==> src/rtl/leitor_7seg.sv <==
// Recovers unidade/dezena/estado values from a multiplexed 7-segment drive and hands out frames.
// Optional LEITOR_7SEG_ERRCNT_EN adds a saturating 8-bit illegal-glyph counter output err_cnt.
module leitor_7seg #(
  parameter int unsigned STABLE_CYCLES  = 4,
  parameter bit          SEG_ACTIVE_LOW = 1'b0
) (
  input  logic       clk,
  input  logic       rst_n,
  input  logic [6:0] seg_in,
  input  logic [2:0] dig_sel,
  output logic [3:0] unid_out,
  output logic [1:0] dez_out,
  output logic [1:0] estado_out,
  output logic       out_valid,
  input  logic       out_ready,
  output logic       glyph_err,
  output logic       overrun
`ifdef LEITOR_7SEG_ERRCNT_EN
  ,
  output logic [7:0] err_cnt
`endif
);

  localparam logic [1:0] ST_IDLE    = 2'd0;
  localparam logic [1:0] ST_SETTLE  = 2'd1;
  localparam logic [1:0] ST_CAPTURE = 2'd2;
  localparam logic [1:0] ST_HOLD    = 2'd3;
  localparam logic [7:0] STABLE_N   = 8'(STABLE_CYCLES);

  // {legal-pattern, value}; legality per digit position is applied separately
  function automatic logic [4:0] glyph_decode(input logic [6:0] g);
    case (g)
      7'h3F:   return 5'h10;
      7'h06:   return 5'h11;
      7'h5B:   return 5'h12;
      7'h4F:   return 5'h13;
      7'h66:   return 5'h14;
      7'h6D:   return 5'h15;
      7'h7D:   return 5'h16;
      7'h07:   return 5'h17;
      7'h7F:   return 5'h18;
      7'h6F:   return 5'h19;
      default: return 5'h00;
    endcase
  endfunction

  logic [6:0] seg_norm;
  logic [6:0] seg_q, held_seg_q, held_seg_d;
  logic [2:0] sel_q, held_sel_q, held_sel_d;
  logic [7:0] cnt_q, cnt_d;
  logic [1:0] state_q, state_d;
  logic [2:0] mask_q, mask_d;
  logic [3:0] unid_q, unid_d, ounid_q, ounid_d;
  logic [1:0] dez_q, dez_d, odez_q, odez_d;
  logic [1:0] est_q, est_d, oest_q, oest_d;
  logic       valid_q, valid_d, gerr_q, gerr_d, ovr_q, ovr_d;
  logic       sel_onehot, same_glyph, start_run, cap_en, cap_legal, cap_ok;
  logic       frame_full, frame_load;
  logic [4:0] dec;

  assign seg_norm = SEG_ACTIVE_LOW ? ~seg_in : seg_in;

  // Glyph tracking. A change seen in CAPTURE or HOLD restarts the run on the same
  // cycle, so every run of identical samples is timed the same way.
  always_comb begin
    sel_onehot = (sel_q == 3'b001) || (sel_q == 3'b010) || (sel_q == 3'b100);
    same_glyph = (seg_q == held_seg_q) && (sel_q == held_sel_q);
    state_d    = state_q;
    cnt_d      = cnt_q;
    held_seg_d = held_seg_q;
    held_sel_d = held_sel_q;
    start_run  = 1'b0;
    cap_en     = 1'b0;
    case (state_q)
      ST_IDLE:   start_run = 1'b1;
      ST_SETTLE: begin
        if (same_glyph) begin
          cnt_d = cnt_q + 8'd1;
          if (cnt_d >= STABLE_N) state_d = ST_CAPTURE;
        end else begin
          start_run = 1'b1;
        end
      end
      ST_CAPTURE: begin
        cap_en = 1'b1;
        if (same_glyph) state_d = ST_HOLD;
        else            start_run = 1'b1;
      end
      default: if (!same_glyph) start_run = 1'b1;
    endcase
    if (start_run) begin
      if (sel_onehot) begin
        held_seg_d = seg_q;
        held_sel_d = sel_q;
        cnt_d      = 8'd1;
        state_d    = (STABLE_N <= 8'd1) ? ST_CAPTURE : ST_SETTLE;
      end else begin
        state_d = ST_IDLE;
      end
    end
  end

  always_comb begin
    dec        = glyph_decode(held_seg_q);
    cap_legal  = dec[4] && (held_sel_q[0] || (dec[3:0] <= 4'd3));
    cap_ok     = cap_en && cap_legal;
    gerr_d     = cap_en && !cap_legal;
    frame_full = &mask_q;
    frame_load = frame_full && (!valid_q || out_ready);
    mask_d     = (frame_full ? 3'b000 : mask_q) | (cap_ok ? held_sel_q : 3'b000);
    unid_d     = (cap_ok && held_sel_q[0]) ? dec[3:0] : unid_q;
    dez_d      = (cap_ok && held_sel_q[1]) ? dec[1:0] : dez_q;
    est_d      = (cap_ok && held_sel_q[2]) ? dec[1:0] : est_q;
    ounid_d    = frame_load ? unid_q : ounid_q;
    odez_d     = frame_load ? dez_q  : odez_q;
    oest_d     = frame_load ? est_q  : oest_q;
    valid_d    = frame_load ? 1'b1 : (valid_q && !out_ready);
    ovr_d      = ovr_q || (frame_full && valid_q && !out_ready);
  end

  always_ff @(posedge clk or negedge rst_n) begin
    if (!rst_n) begin
      seg_q      <= '0;
      sel_q      <= '0;
      held_seg_q <= '0;
      held_sel_q <= '0;
      cnt_q      <= '0;
      state_q    <= ST_IDLE;
      mask_q     <= '0;
      unid_q     <= '0;
      dez_q      <= '0;
      est_q      <= '0;
      ounid_q    <= '0;
      odez_q     <= '0;
      oest_q     <= '0;
      valid_q    <= 1'b0;
      gerr_q     <= 1'b0;
      ovr_q      <= 1'b0;
    end else begin
      seg_q      <= seg_norm;
      sel_q      <= dig_sel;
      held_seg_q <= held_seg_d;
      held_sel_q <= held_sel_d;
      cnt_q      <= cnt_d;
      state_q    <= state_d;
      mask_q     <= mask_d;
      unid_q     <= unid_d;
      dez_q      <= dez_d;
      est_q      <= est_d;
      ounid_q    <= ounid_d;
      odez_q     <= odez_d;
      oest_q     <= oest_d;
      valid_q    <= valid_d;
      gerr_q     <= gerr_d;
      ovr_q      <= ovr_d;
    end
  end

  assign unid_out   = ounid_q;
  assign dez_out    = odez_q;
  assign estado_out = oest_q;
  assign out_valid  = valid_q;
  assign glyph_err  = gerr_q;
  assign overrun    = ovr_q;

`ifdef LEITOR_7SEG_ERRCNT_EN
  logic [7:0] ecnt_q;

  always_ff @(posedge clk or negedge rst_n) begin
    if (!rst_n)                        ecnt_q <= '0;
    else if (gerr_d && ecnt_q != 8'hFF) ecnt_q <= ecnt_q + 8'd1;
  end

  assign err_cnt = ecnt_q;
`endif

endmodule

==> config.mk <==
export PLATFORM = ihp-sg13g2
export DESIGN_NAME = leitor_7seg
export DESIGN_NICKNAME = d
export VERILOG_FILES = /design/src/rtl/leitor_7seg.sv
export SDC_FILE = /design/constraint.sdc
export NUM_CORES = 1
export LEC_CHECK = 0
export BUFFER_PORTS_ARGS = -buffer_cell sg13g2_buf_2
export CAP_MARGIN = 25
export CORE_UTILIZATION = 55
export DETAILED_ROUTE_END_ITERATION = 16
export HOLD_SLACK_MARGIN = 0.03
export PLACE_DENSITY = 0.8
export REMOVE_ABC_BUFFERS = 1
export SLEW_MARGIN = 20
export SYNTH_ARGS = -nofsm -noshare
export SYNTH_HDL_FRONTEND = slang
export SYNTH_SLANG_ARGS = --single-unit
==> constraint.sdc <==
create_clock -name clk -period 1.4 [get_ports clk]
set_clock_uncertainty 0.05 [all_clocks]
set_input_delay 0 -clock clk [delete_from_list [all_inputs] [get_ports clk]]
set_output_delay 0 -clock clk [all_outputs]
set_load 0.05 [all_outputs]
== Word-level counts from Yosys, hierarchy flattened ==
Index checks and enable logic that the tools add are counted.

* Flip-flop bits (word level): 52
* Bits in latches: 0
* Bits in writable memories: 0
* Memory bits (read-only): 0
* Input bits: 13
* Output and inout port bits: 11
* Logic and storage cells: 81
* Memories: 0

* Add/subtract/negate cells: 1
* Multipliers: 0
* Divide/modulo/power cells: 0
* Magnitude comparators: 2
* Equality and inequality tests: 20
* Shift operators: 0
* Muxes and demuxes: 17
* Bitwise logic cells: 1
* Reduce and logical (&&, ||, !) cells: 24

{| class="wikitable"
|+ Operator list
! operator !! count
|-
| 5-bit case mux with 10 select lines || 1
|-
| 7-bit equality test (second input constant) || 7
|-
| 8-bit 2-to-1 mux || 4
|-
| 7-bit by 3-bit equality test with 1-bit output (second input constant) || 2
|-
| 1-bit logical AND || 11
|-
| 3-bit inequality test (second input constant) || 3
|-
| 8-bit by 1-bit adder with 8-bit output (second input constant) || 1
|-
| 8-bit by 3-bit greater-or-equal comparator with 1-bit output (second input constant) || 1
|-
| 2-bit 2-to-1 mux || 4
|-
| 7-bit by 6-bit equality test with 1-bit output (second input constant) || 1
|-
| 7-bit equality test || 1
|-
| 3-bit 2-to-1 mux || 2
|-
| 1-bit logical OR || 5
|-
| 1-bit 2-to-1 mux || 5
|-
| 4-bit by 2-bit <= comparator with 1-bit output (second input constant) || 1
|-
| 2-bit case mux with 2 select lines || 1
|-
| 4-bit AND reduction || 1
|-
| 3-bit by 1-bit equality test with 1-bit output (second input constant) || 1
|-
| 3-bit by 2-bit equality test with 1-bit output (second input constant) || 1
|-
| 3-bit equality test || 1
|-
| 3-bit equality test (second input constant) || 1
|-
| 1-bit logical NOT || 3
|-
| 3-bit bitwise OR || 1
|-
| 3-bit AND reduction || 1
|-
| 5 further kinds || 5
|}

== Depth between registers and ports, before layout ==
Gate-level depths: netlist of the first run.

* Depth in word-level cells: 8
* Depth in mapped cells: 8
* Depth with buffers taken out: 5

== Worst setup path before layout of the first run ==
Ideal clock, no wire load.

* Kind: register to register
* Start point: register held_seg_q[2]
* End point: register held_sel_q[2]
* Setup time: 119 ps
* Data arrival time: 1,094 ps
* Required time: 1,231 ps
* Path slack: 137 ps
* Stages on the path, launching flop included: 9
* Path buffers: 3
* Period minus slack after synthesis: 1,263 ps
* Path through: dfrbpq_1 buf_8 xor2_1 nor4_1 and4_1 buf_8 a21oi_2 buf_8 mux2_1

* Word-level cells in the longest chain between the ends: 5

{| class="wikitable"
|+ RTL lines
! item !! RTL line !! RTL
|-
| from (decl) || 48 || <nowiki>logic [6:0] seg_q, held_seg_q, held_seg_d;</nowiki>
|-
| from (signal assigned) || 142 || <nowiki>held_seg_q <= held_seg_d;</nowiki>
|-
| 7-bit equality test || 67 || <nowiki>same_glyph = (seg_q == held_seg_q) && (sel_q == held_sel_q);</nowiki>
|-
| 1-bit logical AND || 67 ||
|-
| 1-bit 2-to-1 mux || 77, 86, 89 ||
|-
| 1-bit 2-to-1 mux || -- ||
|-
| 2-bit AND reduction (no line) || -- ||
|-
| to (signal assigned) || 143 || <nowiki>held_sel_q <= held_sel_d;</nowiki>
|-
| to (decl) || 49 || <nowiki>logic [2:0] sel_q, held_sel_q, held_sel_d;</nowiki>
|}

Every way passes these cells.
A chain may end at the register's enable or synchronous reset.

== Final worst setup path of the first run ==
* Start point: register held_seg_q[6]
* End point: register est_q[1]

* Word-level cells in the longest chain between the ends: 7
* Elaborated cells on any way between the ends: 16
* Classes of those cells: order compare: 1; eq/ne: 10; mux: 1; reduce/logical: 4

{| class="wikitable"
|+ RTL lines
! item !! RTL line !! RTL
|-
| 7-bit equality test (tied with other cells) || 32 || <nowiki>case (g)</nowiki>
|-
| 5-bit case mux with 10 select lines (*) || 32 ||
|-
| 4-bit by 2-bit <= comparator with 1-bit output || 105 || <nowiki>cap_legal = dec[4] && (held_sel_q[0] || (dec[3:0] <= 4'd3));</nowiki>
|-
| 1-bit logical OR || 105 ||
|-
| 1-bit logical AND || 105 ||
|-
| 1-bit logical AND || 106 || <nowiki>cap_ok = cap_en && cap_legal;</nowiki>
|-
| 1-bit logical AND || 113 || <nowiki>est_d = (cap_ok && held_sel_q[2]) ? dec[1:0] : est_q;</nowiki>
|-
| to (signal assigned) || 149 || <nowiki>est_q <= est_d;</nowiki>
|-
| to (decl) || 55 || <nowiki>logic [1:0] est_q, est_d, oest_q, oest_d;</nowiki>
|}

Every way passes the cells marked *; elsewhere a longest branch is shown, timed or not.

==> impl_metrics.env, run 1 <==
export IMPL_diodes=0
export IMPL_setup_tns_ps=0
export IMPL_syn_to_final_growth_pct=13.5
export IMPL_start_util_pct=56.2
export IMPL_final_area_sq_um=5310
export IMPL_grt_pass1_wl_mm=10.6
export IMPL_tap_cells=0
export IMPL_period_minus_slack_ps=1370
export IMPL_ys_warn_count=1
export IMPL_holdWs_ps=176
export IMPL_hold_violations=0
export IMPL_place_ws_ps=-26.8
export IMPL_cts_max_path_buffers=2
export IMPL_io_pin_count=24
export IMPL_busiest_layer="Metal2"
export IMPL_dr_pass1_iters=4
export IMPL_status="complete, no violations"
export IMPL_yosys_register_bits=52
export IMPL_p_int_w=0.00243
export IMPL_maxSlewHeadroom_pct=90.9
export IMPL_yosysUniqueCellTypes=30
export IMPL_routed_wl_metal4_um=171
export IMPL_h_tree_depth=3
export IMPL_clkSinkCount=52
export IMPL_path_max_fanout=5
export IMPL_die_w_um=127
export IMPL_crit_type="reg2reg"
export IMPL_holdPathEnd="sel_q[0]"
export IMPL_gp_congestion=0.510
export IMPL_reg2reg_to="est_q[1]"
export IMPL_synth_area_sq_um=4680
export IMPL_die_h_um=127
export IMPL_wl_per_cell_um=21.8
export IMPL_grt_max_degree=9
export IMPL_layout_commonest_cell="dfrbpq_1"
export IMPL_drv_slew=0
export IMPL_viasPerCell=6.20
export IMPL_leakagePower_nw=220
export IMPL_finalSetupViolCount=0
export IMPL_placed_cell_area_sq_um=4850
export IMPL_die_area_sq_um=16200
export IMPL_grt_antenna_before_repair=0
export IMPL_ys_seq_area_share_pct=54.5
export IMPL_syn_avg_cell_area_sq_um=19.8
export IMPL_yosys_area_top_type="dfrbpq_1"
export IMPL_use_metal2_pct=15.5
export IMPL_drt_metal2_wl_mm=3.54
export IMPL_worstMarginPinSlew_ps=229
export IMPL_fin_crit_sh_pct=98.0
export IMPL_layout_common_cells="48 x dfrbpq_1, 31 x mux2_1, 28 x buf_2"
export IMPL_cp_end_kind="register"
export IMPL_metal4_usage_pct=0.386
export IMPL_cts_tree="done"
export IMPL_worstPathRequired_ps=1470
export IMPL_drv_fanout=0
export IMPL_grt_total_usage_pct=5.95
export IMPL_pwr_share_seq_pct=72.0
export IMPL_fmax_mhz=729
export IMPL_whs_path_depth=2
export IMPL_vdd_drop_max_mv=5.07
export IMPL_vias=1884
export IMPL_worstSetupStartpointType="register"
export IMPL_p_switching_w=0.000484
export IMPL_pwr_density_cell_nw_per_um2=549
export IMPL_drcViolationCount=0
export IMPL_grt_use_metal3_pct=8.75
export IMPL_r2r_cells=7
export IMPL_cp_arrival_ps=1440
export IMPL_dp_hpwl_mm=4.83
export IMPL_crit_chain="buf_1 -> nor2_1 -> nand4_1 -> and4_1 -> a221oi_1 -> buf_2 -> mux2_1"
export IMPL_p_comb_share_pct=9.1
export IMPL_drt_wl_total_mm=6.62
export IMPL_netlist_instances=236
export IMPL_finalNetCount=315
export IMPL_yosys_top_cells_area="dfrbpq_1 54%, mux2_1 12%, xor2_1 3.1%"
export IMPL_cts_root_buf="buf_4"
export IMPL_numCtsBuffers=9
export IMPL_r2r_setup_slack_ps=30
export IMPL_hold_start="dig_sel[0]"
export IMPL_io_buffer_count=23
export IMPL_swShare_pct=16.6
export IMPL_drt_iter0_markers=138
export IMPL_cp_slowest_cell="dfrbpq_1"
export IMPL_cap_violations=0
export IMPL_wl_metal3_mm=2.91
export IMPL_clkLatencyLatePin_ps=230
export IMPL_r2r_start="held_seg_q[6]"
export IMPL_rows=24
export IMPL_worst_slack_ps=27.5
export IMPL_drtAntennaViolNets=0
export IMPL_core_sq_um=8320
export IMPL_slowest_delay_ps=220
export IMPL_path_clk_slew_ps=50
export IMPL_yosysTopAreaCellShare_pct=54.5
export IMPL_clock_power_share_pct=18.9
export IMPL_first_global_vias=1841
export IMPL_drive_above_1_share_pct=15.8
export IMPL_hp_class="in2reg"
export IMPL_grt_overflow=0
[final cells by class]
type	instances	area (sq um)
flip-flops and latches	52	2550
fillers	399	3010
clock inverters	4	21.8
inverters	10	54.4
clock buffers	9	131
repair buffers	67	653
multi-input cells	162	1890
[critical path: cells and delay by family, from the launching register on]
kind	cells	cell delay, ps
AND/OR/NAND/NOR	3	370
buffers and inverters	2	280
flip-flops	1	220
AO/OA/AOI/OAI	1	190
multiplexers	1	150
[registers in the layout (all words and copies together), names as in the netlist]
signal / flops
estado_out: 2
unid_out: 4
glyph_err: 1
cnt_q: 8
dez_out: 2
held_sel_q: 3
mask_q: 3
sel_q: 3
out_valid: 1
seg_q: 7
overrun: 1
state_q: 2
dez_q: 2
unid_q: 4
est_q: 2
held_seg_q: 7
[through the flow]
| step | instances | power (W) | util (%) |
|---|---|---|---|
| final | 304 | 0.00291 | 63.8 |
| after global routing | 304 | 0.00302 | 63.8 |
| after CTS | 296 | 0.00291 | 62.9 |
| after detailed placement | 269 | 0.00234 | 58.4 |
| after global placement | 269 | 0.00233 | 58.4 |
| after floorplan | 224 | 0.00225 | - |
[worst max path at each step]
stage | startpoint | to | cells past startpoint
after detailed placement | held_seg_q[0] | cnt_q[5] | 5
final | held_seg_q[6] | est_q[1] | 7
after global routing | held_seg_q[6] | est_q[1] | 7
after floorplan | held_seg_q[2] | held_sel_q[2] | 5
after global placement | held_seg_q[2] | held_seg_q[3] | 6
after CTS | held_seg_q[2] | dez_q[0] | 5
[metal layers]
| metal | share of wire, % | up-vias |
|---|---|---|
| Metal4 | 2.6 | 0 |
| Metal3 | 44 | 33 |
| Metal1 | - | 1003 |
| Metal5 | 0 | - |
| Metal2 | 53 | 848 |
[cell families (layout without fill, tap and decap cells)]
family | count (synthesis) | in the layout | synth area share, %
compound gates | 44 | 44 | 9.93
mux | 31 | 31 | 12.0
xor+xnor | 12 | 12 | 3.73
flops | 52 | 52 | 54.5
buf+inv | 22 | 90 | 5.47
simple gates | 75 | 75 | 14.4
[Yosys cell counts (all sizes together)]
master / n
or2: 2
or4: 1
or3: 1
a21oi: 9
a21o: 9
dfrbpq: 52
nand2b: 6
o21ai: 15
nor3: 1
and4: 3
xor2: 10
nand2: 17
inv: 10
a22oi: 9
nor4: 5
nand4: 7
and2: 5
buf: 12
nor2: 17
xnor2: 2
nand3: 5
a221oi: 2
nor2b: 5
mux2: 31
[power by group through the flow]
stage / sequential [W] / clock [W] / combinational (W)
CTS: 0.00209 / 0.000571 / 0.000243
floorplan: 0.00212 / 0 / 0.000134
finish: 0.00210 / 0.000550 / 0.000264
global route: 0.00210 / 0.000631 / 0.000286
detailed placement: 0.00212 / 0 / 0.000218
global placement: 0.00212 / 0 / 0.000214
[repair_timing]
item / 4_1_cts / 5_1_grt
setup buffers: 2 / 8
resized for setup: 1 / 6
hold endpoints to repair: 15 / 0
setup endpoints to repair: 15 / 23
pin swaps: 1 / 5
hold buffers: 12 / 0
(Power assumes the default switching activity.)
==> inputs of run 2 (changes only) <==
- MAX_ROUTING_LAYER: unset -> Metal4
==> run 2 against run 1 <==
Effect of this change: core utilization is 0.065 points lower; setup slack worse by 1.2 ps; clock-buffer cell count stayed put.
==> impl_metrics.env, run 2 (synthesis results as in run 1) <==
export IMPL_clkSinkCount=52
export IMPL_setup_worst_path_start="held_seg_q[6]"
export IMPL_wl_per_cell_um=21.8
export IMPL_diodes=0
export IMPL_routed_top_layer="Metal4"
export IMPL_gp_congestion=0.631
export IMPL_grt_antenna_before_repair=0
export IMPL_finalNetCount=314
export IMPL_cts_tree="done"
export IMPL_cp_slowest_cell="dfrbpq_1"
export IMPL_leakagePower_nw=220
export IMPL_pwr_density_cell_nw_per_um2=549
export IMPL_path_clk_slew_ps=50
export IMPL_r2r_start="held_seg_q[6]"
export IMPL_drv_slew=0
export IMPL_hold_start="dig_sel[0]"
export IMPL_grt_overflow=0
export IMPL_largest_registers="cnt_q (8), held_seg_q (7), seg_q (7)"
export IMPL_maxSlewHeadroom_pct=90.9
export IMPL_core_sq_um=8320
export IMPL_die_h_um=127
export IMPL_top_register="cnt_q"
export IMPL_worst_slack_ps=26.3
export IMPL_crit_buf_inv=2
export IMPL_cts_root_buf="buf_4"
export IMPL_post_route_util_pct=63.7
export IMPL_final_area_sq_um=5300
export IMPL_numCtsBuffers=9
export IMPL_fmax_mhz=728
export IMPL_n_fill_cell=399
export IMPL_place_ws_ps=-26.8
export IMPL_worstPathRequired_ps=1470
export IMPL_hp_class="in2reg"
export IMPL_crit_chain="buf_1 -> nor2_1 -> nand4_1 -> and4_1 -> a221oi_1 -> buf_2 -> mux2_1"
export IMPL_worstMarginPinSlew_ps=229
export IMPL_drtAntennaViolNets=0
export IMPL_io_buffer_count=23
export IMPL_cap_violations=0
export IMPL_first_global_vias=1856
export IMPL_die_w_um=127
export IMPL_layout_commonest_cell="dfrbpq_1"
export IMPL_drcViolationCount=0
export IMPL_routed_wl_metal4_um=202
export IMPL_h_tree_depth=3
export IMPL_cts_max_path_buffers=2
export IMPL_drt_metal2_wl_mm=3.47
export IMPL_start_util_pct=56.2
export IMPL_dr_pass1_iters=4
export IMPL_tap_cells=0
export IMPL_grt_max_degree=9
export IMPL_vias=1892
export IMPL_drv_fanout=0
export IMPL_drive_above_1_share_pct=16.2
export IMPL_viasPerCell=6.24
export IMPL_io_pin_count=24
export IMPL_dp_hpwl_mm=4.83
export IMPL_crit_family="simple AND/OR/NAND/NOR gates"
export IMPL_die_area_sq_um=16200
export IMPL_grt_total_usage_pct=8.26
export IMPL_clkLatencyLatePin_ps=230
export IMPL_crit_type="reg2reg"
export IMPL_rows=24
export IMPL_grt_pass1_wl_mm=10.6
export IMPL_syn_to_final_growth_pct=13.3
export IMPL_cp_arrival_ps=1440
export IMPL_period_minus_slack_ps=1370
export IMPL_layout_common_cells="48 x dfrbpq_1, 31 x mux2_1, 29 x buf_2"
export IMPL_path_max_fanout=5
export IMPL_placed_cell_area_sq_um=4850
export IMPL_finalSetupViolCount=0
export IMPL_drt_wl_total_mm=6.59
export IMPL_slowest_delay_ps=220
export IMPL_setup_tns_ps=0
export IMPL_cp_end_kind="register"
export IMPL_fin_crit_sh_pct=98.1
export IMPL_worstSetupStartpointType="register"
export IMPL_vdd_drop_max_mv=5.06
export IMPL_hold_violations=0
export IMPL_drt_iter0_markers=146
export IMPL_status="complete, no violations"
export IMPL_wl_metal3_mm=2.92
export IMPL_largest_reg_flops=8
[run 2: cell types whose count changed in the layout (fill, tap and decap cells not counted), sizes merged]
cell	change
buf	-1
[run 2: worst reg2reg max path, delay by kind of cell (launching register included)]
kind | cells | stage delay [ps]
flops | 1 | 220
buf+inv | 2 | 280
compound gates | 1 | 190
mux | 1 | 150
simple gates | 3 | 370
[run 2: report_power, final]
| group | internal [W] | total, W | switching, W |
|---|---|---|---|
| logic | 0.000132 | 0.000263 | 0.000131 |
| clock network | 0.000245 | 0.000552 | 0.000306 |
| registers | 0.00205 | 0.00210 | 0.0000460 |
| total | 0.00243 | 0.00291 | 0.000483 |
[run 2: final timing paths]
kind	cells past startpoint	slack, ps	endpoint
worst max-delay path	7	30	est_q[1]
worst min-delay path	2	180	sel_q[0]
worst max register to register	7	30	est_q[1]
worst min register to register	2	230	overrun
max in group asynchronous	4	520	held_seg_q[6]
min in group asynchronous	2	330	dez_out[0]
[run 2: cell type report]
cell class	instances	area, sq um	area share (%)
Clock inverter	4	21.8	0.411
Inverter	10	54.4	1.03
Sequential cell	52	2550	48.2
Clock buffer	9	131	2.46
Multi-Input combinational cell	162	1890	35.7
Timing Repair Buffer	66	648	12.2
[run 2: what timing repair did]
| action | 4_1_cts | 5_1_grt |
|---|---|---|
| hold buffers | 12 | 0 |
| pin swaps | 1 | 6 |
| hold endpoints to repair | 15 | 0 |
| setup endpoints to repair | 15 | 23 |
| setup buffers | 2 | 7 |
| resized for setup | 1 | 6 |
[run 2: through the flow]
step / power [W] / hold WS, ps / instances
after global routing: 0.00302 / 149 / 303
final: 0.00291 / 175 / 303
after global placement: 0.00233 / 41.1 / 269
after detailed placement: 0.00234 / 41.0 / 269
after CTS: 0.00291 / 163 / 296
after floorplan: 0.00225 / -17.8 / 224
[run 2: routing by layer]
metal | vias up | GRT usage (%)
Metal2 | 840 | 15.4
Metal5 | - | -
Metal1 | 1000 | -
Metal4 | 0 | 0.386
Metal3 | 52 | 8.77
